The PDK used here is IHP SG13G2 with a modified .lib file: the timing, capacitance and power values were changed, while the .lef, .gds and wire RC files are unchanged. All results below are for the modified .lib, and differ from what the original PDK gives.

File: src/rtl/io_uart_pkg.sv
// io_uart_pkg: shared types and constants for the
// memory-mapped UART transmitter.
package io_uart_pkg;

  typedef enum logic [1:0] {
    ST_IDLE  = 2'd0,
    ST_START = 2'd1,
    ST_DATA  = 2'd2,
    ST_STOP  = 2'd3
  } tx_state_e;

  localparam int STAT_BUSY  = 0;
  localparam int STAT_EMPTY = 1;
  localparam int STAT_FULL  = 2;
  localparam int STAT_OVF   = 3;
  localparam int STAT_ALMST = 4;
  localparam int STAT_W     = 5;

  localparam logic [31:0] DEF_DATA_ADDR = 32'h0000_03fe;
  localparam logic [31:0] DEF_STAT_ADDR = 32'h0000_03fd;

endpackage

File: src/rtl/sync_fifo.sv
// sync_fifo: first-word-fall-through FIFO; a push
// into a full FIFO is taken when a pop happens too.
module sync_fifo #(
  parameter int WIDTH = 8,
  parameter int DEPTH = 4
) (
  input  logic                     clk,
  input  logic                     rst_n,
  input  logic                     push_i,
  input  logic [WIDTH-1:0]         din_i,
  input  logic                     pop_i,
  output logic [WIDTH-1:0]         dout_o,
  output logic                     full_o,
  output logic                     empty_o,
  output logic [$clog2(DEPTH):0]   count_o
);

  localparam int AW = $clog2(DEPTH);
  localparam int CW = AW + 1;

  logic [WIDTH-1:0] mem_q [DEPTH];
  logic [AW-1:0]    wr_q;
  logic [AW-1:0]    rd_q;
  logic [CW-1:0]    cnt_q;
  logic             do_push;
  logic             do_pop;

  assign full_o  = (cnt_q == CW'(DEPTH));
  assign empty_o = (cnt_q == '0);
  assign count_o = cnt_q;
  assign dout_o  = mem_q[rd_q];
  assign do_pop  = pop_i && !empty_o;
  assign do_push = push_i && (!full_o || do_pop);

  // storage array, no reset needed
  always_ff @(posedge clk) begin
    if (do_push) begin
      mem_q[wr_q] <= din_i;
    end
  end

  // pointers and occupancy
  always_ff @(posedge clk or negedge rst_n) begin
    if (!rst_n) begin
      wr_q  <= '0;
      rd_q  <= '0;
      cnt_q <= '0;
    end else begin
      if (do_push) begin
        wr_q <= wr_q + 1'b1;
      end
      if (do_pop) begin
        rd_q <= rd_q + 1'b1;
      end
      if (do_push && !do_pop) begin
        cnt_q <= cnt_q + 1'b1;
      end else if (do_pop && !do_push) begin
        cnt_q <= cnt_q - 1'b1;
      end
    end
  end

endmodule

File: src/rtl/io_uart_tx.sv
// io_uart_tx: IO-mapped 8N1 transmitter with a byte
// FIFO, sticky overflow flag and a status register.
module io_uart_tx
  import io_uart_pkg::*;
#(
  parameter int          CLK_DIV    = 16,
  parameter int          FIFO_DEPTH = 4,
  parameter logic [31:0] DATA_ADDR  = DEF_DATA_ADDR,
  parameter logic [31:0] STAT_ADDR  = DEF_STAT_ADDR
) (
  input  logic        clk,
  input  logic        rst_n,
  input  logic [31:0] io_addr,
  input  logic [31:0] out_data,
  input  logic        out_strobe,
  input  logic        in_strobe,
  output logic [31:0] in_data,
  output logic        in_rdy,
  output logic        tx,
  output logic        busy
);

  localparam int          CW     = $clog2(FIFO_DEPTH) + 1;
  localparam logic [15:0] DIV_M1 = 16'(CLK_DIV - 1);

  tx_state_e   state_q, state_d;
  logic [15:0] cnt_q, cnt_d;
  logic [2:0]  idx_q, idx_d;
  logic [7:0]  shift_q, shift_d;
  logic        tx_q, tx_d;
  logic        ovf_q, ovf_d;

  logic          push_req;
  logic          pop;
  logic          full;
  logic          empty;
  logic [7:0]    head;
  logic [CW-1:0] count;
  logic          bit_end;
  logic          ovf_set;
  logic          rd_clr;
  logic [STAT_W-1:0] stat;
  logic          unused_hi;

  assign unused_hi = ^out_data[31:8];

  assign push_req = out_strobe && (io_addr == DATA_ADDR);
  assign rd_clr   = in_strobe && (io_addr == STAT_ADDR);
  assign ovf_set  = push_req && full && !pop;
  assign bit_end  = (cnt_q == DIV_M1);

  sync_fifo #(
    .WIDTH (8),
    .DEPTH (FIFO_DEPTH)
  ) u_fifo (
    .clk     (clk),
    .rst_n   (rst_n),
    .push_i  (push_req),
    .din_i   (out_data[7:0]),
    .pop_i   (pop),
    .dout_o  (head),
    .full_o  (full),
    .empty_o (empty),
    .count_o (count)
  );

  assign busy   = !empty || (state_q != ST_IDLE);
  assign tx     = tx_q;
  assign in_rdy = 1'b1;

  // status word assembly, zero for any other address
  always_comb begin
    stat              = '0;
    stat[STAT_BUSY]   = busy;
    stat[STAT_EMPTY]  = empty;
    stat[STAT_FULL]   = full;
    stat[STAT_OVF]    = ovf_q;
    stat[STAT_ALMST]  = (count == CW'(FIFO_DEPTH - 1));
    in_data           = '0;
    if (io_addr == STAT_ADDR) begin
      in_data[STAT_W-1:0] = stat;
    end
  end

  // sticky overflow: a new drop beats a clearing read
  always_comb begin
    ovf_d = ovf_q;
    if (ovf_set) begin
      ovf_d = 1'b1;
    end else if (rd_clr) begin
      ovf_d = 1'b0;
    end
  end

  // frame sequencer; tx_d is the line level for the next cycle
  always_comb begin
    state_d = state_q;
    cnt_d   = cnt_q;
    idx_d   = idx_q;
    shift_d = shift_q;
    tx_d    = tx_q;
    pop     = 1'b0;
    unique case (state_q)
      ST_IDLE: begin
        tx_d  = 1'b1;
        cnt_d = '0;
        if (!empty) begin
          pop     = 1'b1;
          shift_d = head;
          state_d = ST_START;
          tx_d    = 1'b0;
        end
      end
      ST_START: begin
        if (bit_end) begin
          cnt_d   = '0;
          idx_d   = '0;
          state_d = ST_DATA;
          tx_d    = shift_q[0];
        end else begin
          cnt_d = cnt_q + 16'd1;
        end
      end
      ST_DATA: begin
        if (bit_end) begin
          cnt_d = '0;
          if (idx_q == 3'd7) begin
            state_d = ST_STOP;
            tx_d    = 1'b1;
          end else begin
            shift_d = {1'b0, shift_q[7:1]};
            idx_d   = idx_q + 3'd1;
            tx_d    = shift_q[1];
          end
        end else begin
          cnt_d = cnt_q + 16'd1;
        end
      end
      ST_STOP: begin
        if (bit_end) begin
          cnt_d = '0;
          if (!empty) begin
            pop     = 1'b1;
            shift_d = head;
            state_d = ST_START;
            tx_d    = 1'b0;
          end else begin
            state_d = ST_IDLE;
            tx_d    = 1'b1;
          end
        end else begin
          cnt_d = cnt_q + 16'd1;
        end
      end
      default: begin
        state_d = ST_IDLE;
        cnt_d   = '0;
        tx_d    = 1'b1;
      end
    endcase
  end

  // state registers; reset forces the line high at once
  always_ff @(posedge clk or negedge rst_n) begin
    if (!rst_n) begin
      state_q <= ST_IDLE;
      cnt_q   <= '0;
      idx_q   <= '0;
      shift_q <= '0;
      tx_q    <= 1'b1;
      ovf_q   <= 1'b0;
    end else begin
      state_q <= state_d;
      cnt_q   <= cnt_d;
      idx_q   <= idx_d;
      shift_q <= shift_d;
      tx_q    <= tx_d;
      ovf_q   <= ovf_d;
    end
  end

endmodule

File: config.mk
export PLATFORM = ihp-sg13g2
export DESIGN_NAME = io_uart_tx
export DESIGN_NICKNAME = d
export VERILOG_FILES = /design/src/rtl/io_uart_pkg.sv /design/src/rtl/sync_fifo.sv /design/src/rtl/io_uart_tx.sv
export SDC_FILE = /design/constraint.sdc
export NUM_CORES = 1
export LEC_CHECK = 0
export BUFFER_PORTS_ARGS = -buffer_cell sg13g2_buf_2
export CAP_MARGIN = 20
export CORE_ASPECT_RATIO = 0.75
export CORE_MARGIN = 25
export CORE_UTILIZATION = 50
export CTS_CLUSTER_SIZE = 4
export DETAILED_ROUTE_END_ITERATION = 12
export LIB_FILES = /design/modified/sg13g2_stdcell_typ_1p20V_25C.lib
export PLACE_DENSITY = 0.76
export SLEW_MARGIN = 20
export SYNTH_ARGS = -nofsm -noshare
export SYNTH_HDL_FRONTEND = slang
export SYNTH_SLANG_ARGS = --single-unit
export TNS_END_PERCENT = 5
File: constraint.sdc
create_clock -name clk -period 3.2 [get_ports clk]
set_input_delay 0.48 -clock clk [delete_from_list [all_inputs] [get_ports clk]]
set_output_delay 0.48 -clock clk [all_outputs]
set_load 0.03 [all_outputs]
File: ihp-sg13g2_excerpts/config.mk
# From ihp-sg13g2/config.mk (excerpt)
# A value set with ?= is a default, which the design's own settings replace.
export DONT_USE_CELLS += \
sg13g2_lgcp_1 \
sg13g2_sighold \
sg13g2_slgcp_1 \
sg13g2_dfrbp_2
export MIN_ROUTING_LAYER    ?= Metal2
export MAX_ROUTING_LAYER    ?= Metal5
File: ihp-sg13g2_excerpts/tech.lef
# From ihp-sg13g2/lef/sg13g2_tech.lef (excerpt)
LAYER Metal1
  TYPE ROUTING ;
  DIRECTION HORIZONTAL ;
  PITCH 0.42 ;
  WIDTH 0.16 ;
END Metal1
LAYER Metal2
  TYPE ROUTING ;
  DIRECTION VERTICAL ;
  PITCH 0.48 ;
  WIDTH 0.20 ;
END Metal2
LAYER Metal3
  TYPE ROUTING ;
  DIRECTION HORIZONTAL ;
  PITCH 0.42 ;
  WIDTH 0.20 ;
END Metal3
LAYER Metal4
  TYPE ROUTING ;
  DIRECTION VERTICAL ;
  PITCH 0.48 ;
  WIDTH 0.20 ;
END Metal4
LAYER Metal5
  TYPE ROUTING ;
  DIRECTION HORIZONTAL ;
  PITCH 0.42 ;
  WIDTH 0.20 ;
END Metal5
# From ihp-sg13g2/lef/sg13g2_stdcell.lef (excerpt)
SITE CoreSite
  CLASS CORE ;
  SIZE 0.48 BY 3.78 ;
END CoreSite
File: ihp-sg13g2_excerpts/setRC.tcl
# From ihp-sg13g2/setRC.tcl (excerpt)
# Resistance in kohm and capacitance in pF, per um of wire. Final timing uses extracted values instead.
set_layer_rc -layer Metal2 -resistance 2.53519E-03 -capacitance 1.69121E-04
set_layer_rc -layer Metal3 -resistance 1.54329E-03 -capacitance 1.82832E-04
set_layer_rc -layer Metal4 -resistance 6.31424E-04 -capacitance 1.66454E-04
set_layer_rc -layer Metal5 -resistance 6.84051E-04 -capacitance 8.57431E-05
set_wire_rc -signal -resistance 2.07259E-03 -capacitance 1.73072E-04
set_wire_rc -clock -resistance 2.48603E-03 -capacitance 1.44812E-04
File: ihp-sg13g2_excerpts/modified/cells.lib
/* modified .lib: these are not the original PDK's values */
/* Excerpt of the modified library that the flow read. It holds, for a selection of cell families,
   the type with the most total area after synthesis. It also covers part of the worst setup path
   after synthesis. Delay tables are given for some arcs of that path, cut to the rows and columns
   near its slews and loads. Of an arc's conditions, only those that set its delay on the path are
   kept. Further tables are examples, with their first few index points only. Other cells,
   attributes and tables are omitted. */
/* /design/modified/sg13g2_stdcell_typ_1p20V_25C.lib (modified) */
library (sg13g2_stdcell_typ_1p20V_25C) {
  delay_model : table_lookup;
  capacitive_load_unit (1,pf);
  leakage_power_unit : "1pW";
  time_unit : "1ns";
  voltage_unit : "1V";
  nom_voltage : 1.2;
  power_lut_template (POWER_7x7ds1) {
    variable_1 : input_transition_time;
    variable_2 : total_output_net_capacitance;
  }
  lu_table_template (TIMING_DELAY_7x7ds1) {
    variable_1 : input_net_transition;
    variable_2 : total_output_net_capacitance;
  }
  power_lut_template (passive_POWER_7x1ds1) {
    variable_1 : input_transition_time;
  }
  cell (sg13g2_a21oi_1) {
    area : 9.072;
    cell_leakage_power : 121.346;
    pin (Y) {
      direction : "output";
      function : "!((A1*A2)+B1)";
      timing () {
        related_pin : "A1";
        timing_sense : negative_unate;
        timing_type : combinational;
        cell_rise (TIMING_DELAY_7x7ds1) {
          index_1 ("0.0186, 0.0966");
          index_2 ("0.001, 0.0234");
          values ( \
            "0.0600451, 0.22874", \
            "0.0929892, 0.270287" \
          );
        }
      }
    }
    pin (A1) {
      direction : "input";
      capacitance : 0.00394824;
      rise_capacitance : 0.00391156;
      fall_capacitance : 0.00398492;
    }
    pin (A2) {
      direction : "input";
      capacitance : 0.00399483;
      rise_capacitance : 0.00405552;
      fall_capacitance : 0.00393414;
    }
    pin (B1) {
      direction : "input";
      capacitance : 0.00377056;
      rise_capacitance : 0.00386293;
      fall_capacitance : 0.0036782;
    }
  }
  cell (sg13g2_and3_1) {
    area : 12.7008;
    cell_leakage_power : 269.858;
    pin (X) {
      direction : "output";
      function : "(A*B*C)";
      timing () {
        related_pin : "A";
        timing_sense : positive_unate;
        timing_type : combinational;
        cell_rise (TIMING_DELAY_7x7ds1) {
          index_1 ("0.0186, 0.0966");
          index_2 ("0.001, 0.0234, 0.039");
          values ( \
            "0.105183, 0.193644, 0.245081", \
            "0.142389, 0.231447, 0.283221" \
          );
        }
      }
    }
    pin (A) {
      direction : "input";
      capacitance : 0.00306822;
      rise_capacitance : 0.00305961;
      fall_capacitance : 0.00307682;
    }
    pin (B) {
      direction : "input";
      capacitance : 0.00304244;
      rise_capacitance : 0.0030934;
      fall_capacitance : 0.00299147;
    }
    pin (C) {
      direction : "input";
      capacitance : 0.0030522;
      rise_capacitance : 0.0031177;
      fall_capacitance : 0.0029867;
    }
  }
  cell (sg13g2_buf_1) {
    area : 7.2576;
    cell_leakage_power : 127.968;
    pin (X) {
      direction : "output";
      function : "A";
      internal_power () {
        related_pin : "A";
        rise_power (POWER_7x7ds1) {
          index_1 ("0.0186, 0.0966, 0.174");
          index_2 ("0.001, 0.0234");
          values ( \
            "0.00508583, 0.00545073", \
            "0.00484431, 0.00514341", \
            "0.00487813, 0.00509754" \
          );
        }
      }
    }
    pin (A) {
      direction : "input";
      capacitance : 0.00276134;
      rise_capacitance : 0.00279713;
      fall_capacitance : 0.00272554;
    }
  }
  cell (sg13g2_buf_2) {
    area : 9.072;
    pin (X) {
      direction : "output";
      function : "A";
      timing () {
        related_pin : "A";
        timing_sense : positive_unate;
        timing_type : combinational;
        cell_fall (TIMING_DELAY_7x7ds1) {
          index_1 ("0.0966, 0.174");
          index_2 ("0.0468, 0.078, 0.1296");
          values ( \
            "0.166555, 0.203187, 0.262929", \
            "0.193343, 0.230134, 0.289866" \
          );
        }
      }
    }
    pin (A) {
      direction : "input";
      capacitance : 0.0031955;
      rise_capacitance : 0.00324886;
      fall_capacitance : 0.00314213;
    }
  }
  cell (sg13g2_dfrbpq_1) {
    area : 48.9888;
    cell_leakage_power : 571.778;
    pin (Q) {
      direction : "output";
      function : "IQ";
      timing () {
        related_pin : "CLK";
        timing_sense : non_unate;
        timing_type : rising_edge;
        cell_rise (TIMING_DELAY_7x7ds1) {
          index_1 ("0.0186, 0.0966, 0.174");
          index_2 ("0.001, 0.0234, 0.039");
          values ( \
            "0.251662, 0.356705, 0.426444", \
            "0.312152, 0.41812, 0.488046", \
            "0.353479, 0.459253, 0.52916" \
          );
        }
      }
    }
    pin (CLK) {
      direction : "input";
      capacitance : 0.00290816;
      rise_capacitance : 0.00311782;
      fall_capacitance : 0.00266357;
      internal_power () {
        rise_power (passive_POWER_7x1ds1) {
          index_1 ("0.0186, 0.0966");
          values ( \
            "0.00972118, 0.00938124" \
          );
        }
      }
    }
    pin (D) {
      direction : "input";
      capacitance : 0.0014906;
      rise_capacitance : 0.00148001;
      fall_capacitance : 0.00150121;
    }
    pin (RESET_B) {
      direction : "input";
      capacitance : 0.00534099;
      rise_capacitance : 0.00535142;
      fall_capacitance : 0.0053323;
    }
    ff (IQ,IQN) {
      clear : "RESET_B'";
      clocked_on : "CLK";
      next_state : "D";
    }
  }
  cell (sg13g2_inv_1) {
    area : 5.4432;
    cell_leakage_power : 74.9738;
    pin (Y) {
      direction : "output";
      function : "!(A)";
      timing () {
        related_pin : "A";
        timing_sense : negative_unate;
        timing_type : combinational;
        cell_rise (TIMING_DELAY_7x7ds1) {
          index_1 ("0.0186, 0.0966");
          index_2 ("0.001, 0.0234, 0.039");
          values ( \
            "0.0242663, 0.100178, 0.151202", \
            "0.0470034, 0.150307, 0.203364" \
          );
        }
      }
    }
    pin (A) {
      direction : "input";
      capacitance : 0.0026954;
      rise_capacitance : 0.00274405;
      fall_capacitance : 0.00264677;
    }
  }
  cell (sg13g2_mux2_1) {
    area : 18.144;
    cell_leakage_power : 315.314;
    pin (X) {
      direction : "output";
      function : "(!S*A0)+(S*A1)";
      timing () {
        related_pin : "S";
        timing_sense : negative_unate;
        timing_type : combinational;
        when : "(A0 * !A1)";
        cell_fall (TIMING_DELAY_7x7ds1) {
          index_1 ("0.3294, 0.6408");
          index_2 ("0.001, 0.0234");
          values ( \
            "0.31777, 0.411463", \
            "0.381152, 0.474879" \
          );
        }
      }
      internal_power () {
        related_pin : "S";
        rise_power (POWER_7x7ds1) {
          index_1 ("0.0186, 0.0966");
          index_2 ("0.001, 0.0234");
          values ( \
            "0.0131613, 0.0137132", \
            "0.0130289, 0.0135528" \
          );
        }
      }
    }
    pin (A0) {
      direction : "input";
      capacitance : 0.0025303;
      rise_capacitance : 0.00256894;
      fall_capacitance : 0.00249165;
    }
    pin (A1) {
      direction : "input";
      capacitance : 0.002625;
      rise_capacitance : 0.00266348;
      fall_capacitance : 0.00258651;
    }
    pin (S) {
      direction : "input";
      capacitance : 0.00459578;
      rise_capacitance : 0.0046379;
      fall_capacitance : 0.00455367;
    }
  }
  cell (sg13g2_nand2_1) {
    area : 7.2576;
    cell_leakage_power : 153.554;
    pin (Y) {
      direction : "output";
      function : "!(A*B)";
    }
    pin (A) {
      direction : "input";
      capacitance : 0.0031168;
      rise_capacitance : 0.00316185;
      fall_capacitance : 0.00307176;
    }
    pin (B) {
      direction : "input";
      capacitance : 0.00321637;
      rise_capacitance : 0.00334371;
      fall_capacitance : 0.00308902;
    }
  }
  cell (sg13g2_nand4_1) {
    area : 10.8864;
    pin (Y) {
      direction : "output";
      function : "!(A*B*C*D)";
      timing () {
        related_pin : "D";
        timing_sense : negative_unate;
        timing_type : combinational;
        cell_fall (TIMING_DELAY_7x7ds1) {
          index_1 ("0.0186, 0.0966");
          index_2 ("0.001, 0.0234");
          values ( \
            "0.120287, 0.378291", \
            "0.157751, 0.420478" \
          );
        }
      }
    }
    pin (A) {
      direction : "input";
      capacitance : 0.00310071;
      rise_capacitance : 0.00313467;
      fall_capacitance : 0.00306675;
    }
    pin (B) {
      direction : "input";
      capacitance : 0.00325117;
      rise_capacitance : 0.00335554;
      fall_capacitance : 0.00314679;
    }
    pin (C) {
      direction : "input";
      capacitance : 0.0032714;
      rise_capacitance : 0.00338949;
      fall_capacitance : 0.0031533;
    }
    pin (D) {
      direction : "input";
      capacitance : 0.00323929;
      rise_capacitance : 0.00337097;
      fall_capacitance : 0.00310761;
    }
  }
  cell (sg13g2_nor2_1) {
    area : 7.2576;
    cell_leakage_power : 111.117;
    pin (Y) {
      direction : "output";
      function : "!(A+B)";
    }
    pin (A) {
      direction : "input";
      capacitance : 0.0040441;
      rise_capacitance : 0.0040062;
      fall_capacitance : 0.00408201;
    }
    pin (B) {
      direction : "input";
      capacitance : 0.00388235;
      rise_capacitance : 0.00398038;
      fall_capacitance : 0.0037843;
    }
  }
  cell (sg13g2_nor4_2) {
    area : 21.7728;
    pin (Y) {
      direction : "output";
      function : "!(A+B+C+D)";
      timing () {
        related_pin : "C";
        timing_sense : negative_unate;
        timing_type : combinational;
        cell_rise (TIMING_DELAY_7x7ds1) {
          index_1 ("0.0186, 0.0966");
          index_2 ("0.001, 0.0468");
          values ( \
            "0.0951492, 0.381166", \
            "0.119772, 0.408334" \
          );
        }
      }
    }
    pin (A) {
      direction : "input";
      capacitance : 0.00765931;
      rise_capacitance : 0.00757083;
      fall_capacitance : 0.00774778;
    }
    pin (B) {
      direction : "input";
      capacitance : 0.00760382;
      rise_capacitance : 0.00758075;
      fall_capacitance : 0.00762689;
    }
    pin (C) {
      direction : "input";
      capacitance : 0.00754384;
      rise_capacitance : 0.0075812;
      fall_capacitance : 0.00750648;
    }
    pin (D) {
      direction : "input";
      capacitance : 0.00736018;
      rise_capacitance : 0.00760584;
      fall_capacitance : 0.00711452;
    }
  }
  cell (sg13g2_o21ai_1) {
    area : 9.072;
    cell_leakage_power : 239.35;
    pin (Y) {
      direction : "output";
      function : "!((A1+A2)*B1)";
      timing () {
        related_pin : "A1";
        timing_sense : negative_unate;
        timing_type : combinational;
        cell_rise (TIMING_DELAY_7x7ds1) {
          index_1 ("0.0186, 0.0966, 0.174");
          index_2 ("0.001, 0.0234, 0.039");
          values ( \
            "0.119646, 0.400292, 0.592461", \
            "0.170673, 0.458297, 0.650973", \
            "0.203852, 0.507939, 0.70132" \
          );
        }
      }
    }
    pin (A1) {
      direction : "input";
      capacitance : 0.00306811;
      rise_capacitance : 0.0031524;
      fall_capacitance : 0.00298382;
    }
    pin (A2) {
      direction : "input";
      capacitance : 0.00303995;
      rise_capacitance : 0.00321006;
      fall_capacitance : 0.00286983;
    }
    pin (B1) {
      direction : "input";
      capacitance : 0.00292076;
      rise_capacitance : 0.00300265;
      fall_capacitance : 0.00283887;
    }
  }
  cell (sg13g2_or2_2) {
    area : 10.8864;
    cell_leakage_power : 344.644;
    pin (X) {
      direction : "output";
      function : "(A+B)";
      timing () {
        related_pin : "A";
        timing_sense : positive_unate;
        timing_type : combinational;
        cell_rise (TIMING_DELAY_7x7ds1) {
          index_1 ("0.0186, 0.0966");
          index_2 ("0.001, 0.0468, 0.078");
          values ( \
            "0.113182, 0.234918, 0.30913", \
            "0.183807, 0.30685, 0.381033" \
          );
        }
      }
    }
    pin (A) {
      direction : "input";
      capacitance : 0.00294731;
      rise_capacitance : 0.00293324;
      fall_capacitance : 0.00296138;
    }
    pin (B) {
      direction : "input";
      capacitance : 0.00274036;
      rise_capacitance : 0.00280324;
      fall_capacitance : 0.00267746;
    }
  }
  cell (sg13g2_tiehi) {
    area : 7.2576;
    cell_leakage_power : 89.4218;
    pin (L_HI) {
      direction : "output";
      function : "1";
    }
  }
  cell (sg13g2_xnor2_1) {
    area : 14.5152;
    cell_leakage_power : 368.11;
    pin (Y) {
      direction : "output";
      function : "!(A^B)";
      timing () {
        related_pin : "A";
        timing_sense : non_unate;
        timing_type : combinational;
        cell_rise (TIMING_DELAY_7x7ds1) {
          index_1 ("0.0186, 0.0966, 0.174");
          index_2 ("0.001, 0.0234, 0.039");
          values ( \
            "0.0712589, 0.244204, 0.362015", \
            "0.107339, 0.286344, 0.404631", \
            "0.129752, 0.322741, 0.44205" \
          );
        }
      }
    }
    pin (A) {
      direction : "input";
      capacitance : 0.00725211;
      rise_capacitance : 0.00729492;
      fall_capacitance : 0.00720929;
    }
    pin (B) {
      direction : "input";
      capacitance : 0.00656392;
      rise_capacitance : 0.0065914;
      fall_capacitance : 0.00653644;
    }
  }
}
The following results are with the modified .lib, not the original.
# After elaboration in Yosys (flattened, before gate mapping)
# Memory sizes are Yosys's and may differ from the RTL's.
# Cells that the tools add are included.
# Widths: inputs -> output; s select.
# word_totals
regBits,38
mem_bits_rw,32
inputBits,68
output_inout_bits,35
mem_count,1
# mem_list
name,words,word_bits,read_ports,rd_clocked_by_memory_dff,wr,line,rtl
u_fifo.mem_q,4,8,1,0,1,sync_fifo.sv:21,logic [WIDTH-1:0] mem_q [DEPTH];
# classes
add_sub_neg,6
n_eq_ne,15
mux,34
n_reduce_logical,27
# op_table
operator,n
$eq 32x10->1 const B,2
$mux 8,4
$pmux 16 s2,1
$pmux 8 s3,1
$add 16x1->16 const B,1
$eq 16x4->1 const B,1
$mux 16,1
$mux 3,5
$mux 1,12
$ne 2x2->1 const B,6
$mux 2,5
$logic_and 1x1->1,8
$pmux 2 s4,1
$reduce_and 4->1,2
$reduce_bool 2->1,4
$add 3x1->3 const B,2
$eq 3x3->1 const B,2
$pmux 3 s2,1
$logic_not 1->1,5
$mux 5,1
$reduce_and 5->1,1
$add 2x1->2 const B,2
$eq 2x2->1 const B,2
$pmux 1 s4,1
10 further kinds,11

# Depth between registers and ports, before layout
# depth
depth_word,11
ltp_mapped,8
depth_no_buf,6

# Modules after synthesis
# From an unflattened synthesis, not the netlist that was laid out.
# hier_totals
hier_cells,342
hier_area_um2,6653.2
# modules_own_cells
mod,instances,cells_each,area_each_um2,seq_area_each_um2
io_uart_tx,1,215,3361.9,1518.7
sync_fifo,1,127,3291.3,1910.6

# Least setup slack after synthesis
# OpenSTA, ideal clock, no wires.
# synth_timing
path_kind,input -> register
from,in io_addr[27]
to,mem u_fifo.mem_q[0][0]
setup_time_ns,0.204
t_arrival_ns,2.057
required_time_ns,2.996
path_slack_ns,0.938
cell_stages,7
cell_sequence,nor4_2 -> nand4_1 -> nor4_2 -> nand2_2 -> buf_2 -> nor4_2 -> mux2_1
# synth_via
elab_chain_cells,5
# synth_lines
element,line,rtl
start: declaration,io_uart_tx.sv:13,"input logic [31:0] io_addr,"
$eq 32x10->1,io_uart_tx.sv:47,assign push_req = out_strobe && (io_addr == DATA_ADDR);
$logic_and 1x1->1,io_uart_tx.sv:47,
$logic_and 1x1->1,sync_fifo.sv:33,assign do_push = push_i && (!full_o || do_pop);
$mux 1,sync_fifo.sv:37,if (do_push) begin
$mux 1 (not written as such),sync_fifo.sv:38,mem_q[wr_q] <= din_i;
end: declaration,sync_fifo.sv:21,
# No other way between the ends.

# Worst setup path in the final report
# layout_timing
from,"reg u_fifo.cnt_q[0], in the netlist u_fifo.count_o[0]"
to,mem u_fifo.mem_q[0][6]
# layout_via
elab_chain_cells,9
elab_cells_between_ends,12
cone_classes,eq/ne: 1; mux: 5; reduce/logical: 6
# layout_lines
element,line,rtl
start: declaration,sync_fifo.sv:24,logic [CW-1:0] cnt_q;
start signal: assignment,sync_fifo.sv:56,cnt_q <= cnt_q + 1'b1;
start signal: assignment,sync_fifo.sv:58,cnt_q <= cnt_q - 1'b1;
$logic_not 3->1,sync_fifo.sv:29,assign empty_o = (cnt_q == '0);
$mux 1,"io_uart_tx.sv:107, io_uart_tx.sv:142",
$mux 1,io_uart_tx.sv:140,if (bit_end) begin
$pmux 1 s2,io_uart_tx.sv:103,unique case (state_q)
$logic_and 1x1->1,sync_fifo.sv:32,assign do_pop = pop_i && !empty_o;
$logic_or 1x1->1 *,sync_fifo.sv:33,
$logic_and 1x1->1 *,sync_fifo.sv:33,
$mux 1 *,sync_fifo.sv:37,
$mux 1 (not written as such) *,sync_fifo.sv:38,
# Mark *: on every way between the ends. The rest lies on a longest branch, timed or not.

# Cells and area after synthesis, for the excerpt's cell types
# synth_cell_usage
cell_type,n,total_area_um2
dfrbpq_1,70,3429.2
mux2_1,49,889.1
buf_1,33,239.5
nor2_1,31,225.0
nor4_2,9,196.0
xnor2_1,13,188.7
nand2_1,22,159.7
nand4_1,8,87.1
o21ai_1,7,63.5
inv_1,11,59.9
a21oi_1,5,45.4
and3_1,2,25.4
or2_2,2,21.8
buf_2,1,9.1
tiehi,1,7.3
types not in the excerpt (20),63,943.5
all cells,327,6589.9

# Slew, load and delay along the worst setup path after synthesis
# OpenSTA, ideal clock, no wires.
# synth_launch
path_kind,input -> register
port_arrival_ns,0.4800
# synth_path_arcs
cell_type,arc,edge_in_out,in_slew_ns,fanout,load_pF,arc_delay_ns
nor4_2,A -> Y,fall -> rise,0.0000,1,0.0034,0.1241
nand4_1,D -> Y,rise -> fall,0.0943,1,0.0076,0.2343
nor4_2,B -> Y,fall -> rise,0.1774,3,0.0128,0.2302
nand2_2,A -> Y,rise -> fall,0.1875,2,0.0106,0.1352
buf_2,A -> X,fall -> fall,0.1027,10,0.0531,0.1760
nor4_2,C -> Y,fall -> rise,0.0956,8,0.0371,0.3469
mux2_1,S -> X,rise -> fall,0.3819,1,0.0015,0.3306
# synth_capture
t_arrival_ns,2.0574
required_time_ns,2.9957
path_slack_ns,0.9383

The following results are with the modified .lib, not the original.
==> results.json <==
{
  "status": "finished, violations left",
  "violations": "max-fanout violations",
  "port_buffers": 50,
  "report.power.total_mw": 1.733,
  "synth_xor_area_share_pct": 4.846,
  "hold_buffers": 0,
  "wl_per_cell_um": 26.07,
  "hold_path.class": "primary input to register",
  "max_slew.worst_pin.slew_ns": 0.5967,
  "worstPathRequired_ns": 3.37,
  "drc_errors": 0,
  "htree_num_levels": 4,
  "yosys_warnings": 1,
  "num_vias": 2408,
  "setup_tns_ns": 0,
  "wirelength_mm": 11.50,
  "slew_headroom_pct": 76.20,
  "synth_area_um2": 6590,
  "path_clk_slew_ns": 0.04,
  "ys_ff_latch": 70,
  "firstDrtPassIters": 4,
  "setup_viol": 0,
  "period_share_pct": 79.34,
  "avgSynthCellArea_um2": 20.15,
  "maxCapViolCount": 0,
  "end_kind": "register",
  "pin_count": 103,
  "antenna_cells": 0,
  "gr-total-overflow": 0,
  "nets": 501,
  "grt_max_degree": 17,
  "nWellTaps": 0,
  "clock_path_buffers": 2,
  "cts_tree": "done",
  "dpl_worst_slack_ns": 0.4710,
  "yosysSeqAreaShare_pct": 52.04,
  "min_period_ns": 2.539,
  "layout_setup_ws_ns": 0.6610,
  "syn2layout_area_growth_pct": 17.43,
  "post_cts_resize_count": 0,
  "cp.arrival_ns": 2.71,
  "critPathMaxFanout": 8,
  "hold_ws_ns": 0.3896,
  "drt-vias-per-instance": 5.460,
  "power.leakage_nw": 497.0,
  "place_hpwl_mm": 9.110,
  "hold_depth": 2,
  "yosys.area_share.simple_pct": 16.08,
  "hold_viol": 0,
  "num_rows": 25,
  "worstSetupPathType": "register to register",
  "clk_latency_ns": 0.38,
  "grt_pass1_vias": 2565,
  "cts_buffers": 17,
  "synth_comb_area_leader": "multiplexers",
  "antenna_found_initial": 0,
  "place_congestion": 0.4712,
  "skew_ns": 0.006049,
  "vdd_drop_max_mv": 2.297,
  "muxShareOfSynthArea_pct": 18.12,
  "synth_compound_area_share_pct": 2.643,
  "cts_setup_buffers": 0,
  "rsz0062_at_grt": "no",
  "drt-initial-drc-count": 158,
  "die_area_um2": 27280,
  "ant_nets": 0,
  "cts.sinks": 70,
  "die_h_um": 149.4,
  "synthCells": 327,
  "drv_fanout": 1,
  "power.density_nw_per_um2": 224.0,
  "cp-start-kind": "register",
  "grt_pass1_wl_mm": 17.70,
  "die_w_um": 182.6,
  "cts-root-buf": "buf_4",
  "netlist-cell-type-count": 35,
  "final_max_slew_viol_count": 0,
  "track_usage_pct": 5.860,
  "fmax_mhz": 393.9,
  "num-fill-cells": 627,
  "drive_above_1_share_pct": 20.86,
  "reg2reg_depth": 6,
  "initial_core_util_pct": 52.83,
  "coreArea_um2": 12470
}
-- layer usage --
metal | vias to the layer above | track usage (%) | wire length [µm]
Metal1 | 1330 | - | -
Metal2 | 1054 | 15.74 | 7084
Metal3 | 24 | 8.607 | 4321
Metal4 | 0 | 0 | 91
Metal5 | - | 0 | 0
-- registers in the layout, indices dropped and copies added, names as in the netlist --
signal / count
u_fifo.wr_q: 2
u_fifo.mem_q: 32
u_fifo.rd_q: 2
cnt_q: 16
ovf_q: 1
u_fifo.count_o: 3
idx_q: 3
shift_q: 8
state_q: 2
tx: 1
-- placed cells by master, fill, tap and decap left out, types with 8 or more instances in the layout --
master    instances
tielo            27
nor2_1           31
buf_2            60
buf_8            16
buf_1            18
mux4_1            8
tiehi            33
dfrbpq_1         70
inv_1            11
nand4_1           8
nor4_2            9
nand2_1          22
xnor2_1          13
xor2_1            9
nand2b_1          8
mux2_1           49
-- cell usage after synthesis, drive strengths merged --
cell | count | share of area, %
nor2b | 4 | 0.55
nand4 | 8 | 1.3
tiehi | 1 | 0.11
inv | 11 | 0.91
nand3 | 7 | 0.96
dfrbpq | 70 | 52
nor2 | 32 | 3.6
and4 | 1 | 0.25
mux2 | 49 | 13
a21o | 2 | 0.39
nand2 | 23 | 2.6
and3 | 2 | 0.39
a221oi | 1 | 0.22
a22oi | 1 | 0.16
a21oi | 6 | 0.91
nor3 | 5 | 0.69
mux4 | 8 | 4.6
tielo | 1 | 0.11
nor4 | 12 | 3.5
xor2 | 9 | 2.0
nand3b | 2 | 0.39
buf | 39 | 5.1
xnor2 | 13 | 2.9
and2 | 2 | 0.28
o21ai | 7 | 0.96
or2 | 2 | 0.33
or3 | 1 | 0.19
nand2b | 8 | 1.1
-- final cells by class --
class,instances,area (µm²),share of cell area (%)
clock buffers,27,482.6,6.237
inverters,11,59.88,0.7737
flip-flops and latches,70,3429,44.31
repair buffers,68,584.2,7.550
multi-input cells,205,2747,35.50
tie cells,60,435.5,5.627
-- path summary, 6_finish.rpt --
check                                                    from                            to  slack, ns
worst min register to register     u_fifo.rd_q[1]$_DFFE_PN0P_    u_fifo.rd_q[1]$_DFFE_PN0P_       0.47
worst max-delay path            u_fifo.count_o[0]$_DFFE_PN0P_  u_fifo.mem_q[0][6]$_DFFE_PP_       0.66
min in group asynchronous                               rst_n          idx_q[0]$_DFFE_PN0P_       0.42
max in group asynchronous                               rst_n        shift_q[7]$_DFFE_PN0P_       2.20
worst max register to register  u_fifo.count_o[0]$_DFFE_PN0P_  u_fifo.mem_q[0][6]$_DFFE_PP_       0.66
worst min-delay path                              out_data[4]  u_fifo.mem_q[1][4]$_DFFE_PP_       0.39
-- kinds of logic (layout without fill, tap and decap cells) --
| group | after synthesis | after routing |
|---|---|---|
| mux | 57 | 57 |
| other cells | 2 | 60 |
| buf+inv | 50 | 106 |
| simple gates | 109 | 109 |
| xor+xnor | 22 | 22 |
| flops | 70 | 70 |
| compound gates | 17 | 17 |
-- metrics by stage --
step | std cells | area, µm² | utilization, %
floorplan | 385 | 7011 | -
global placement | 414 | 7256 | 58.17
detailed placement | 414 | 7256 | 58.17
CTS | 441 | 7738 | 62.04
global route | 441 | 7738 | 62.04
finish | 441 | 7738 | 62.04
-- report_power, final --
group | total (mW) | switching (mW) | internal [mW]
Sequential | 1.03 | 0.00000000111 | 1.03
Clock | 0.650 | 0.260 | 0.390
Combinational | 0.0560 | 0.0409 | 0.0150
-- critical path, stage by stage (launching register included) --
cell	delay (ns)
dfrbpq_1	0.42
or3_1	0.41
nand3_1	0.25
a21oi_2	0.20
nor2_2	0.15
nor4_2	0.49
mux2_1	0.40
No activity file was read; power rests on OpenSTA's default activity.
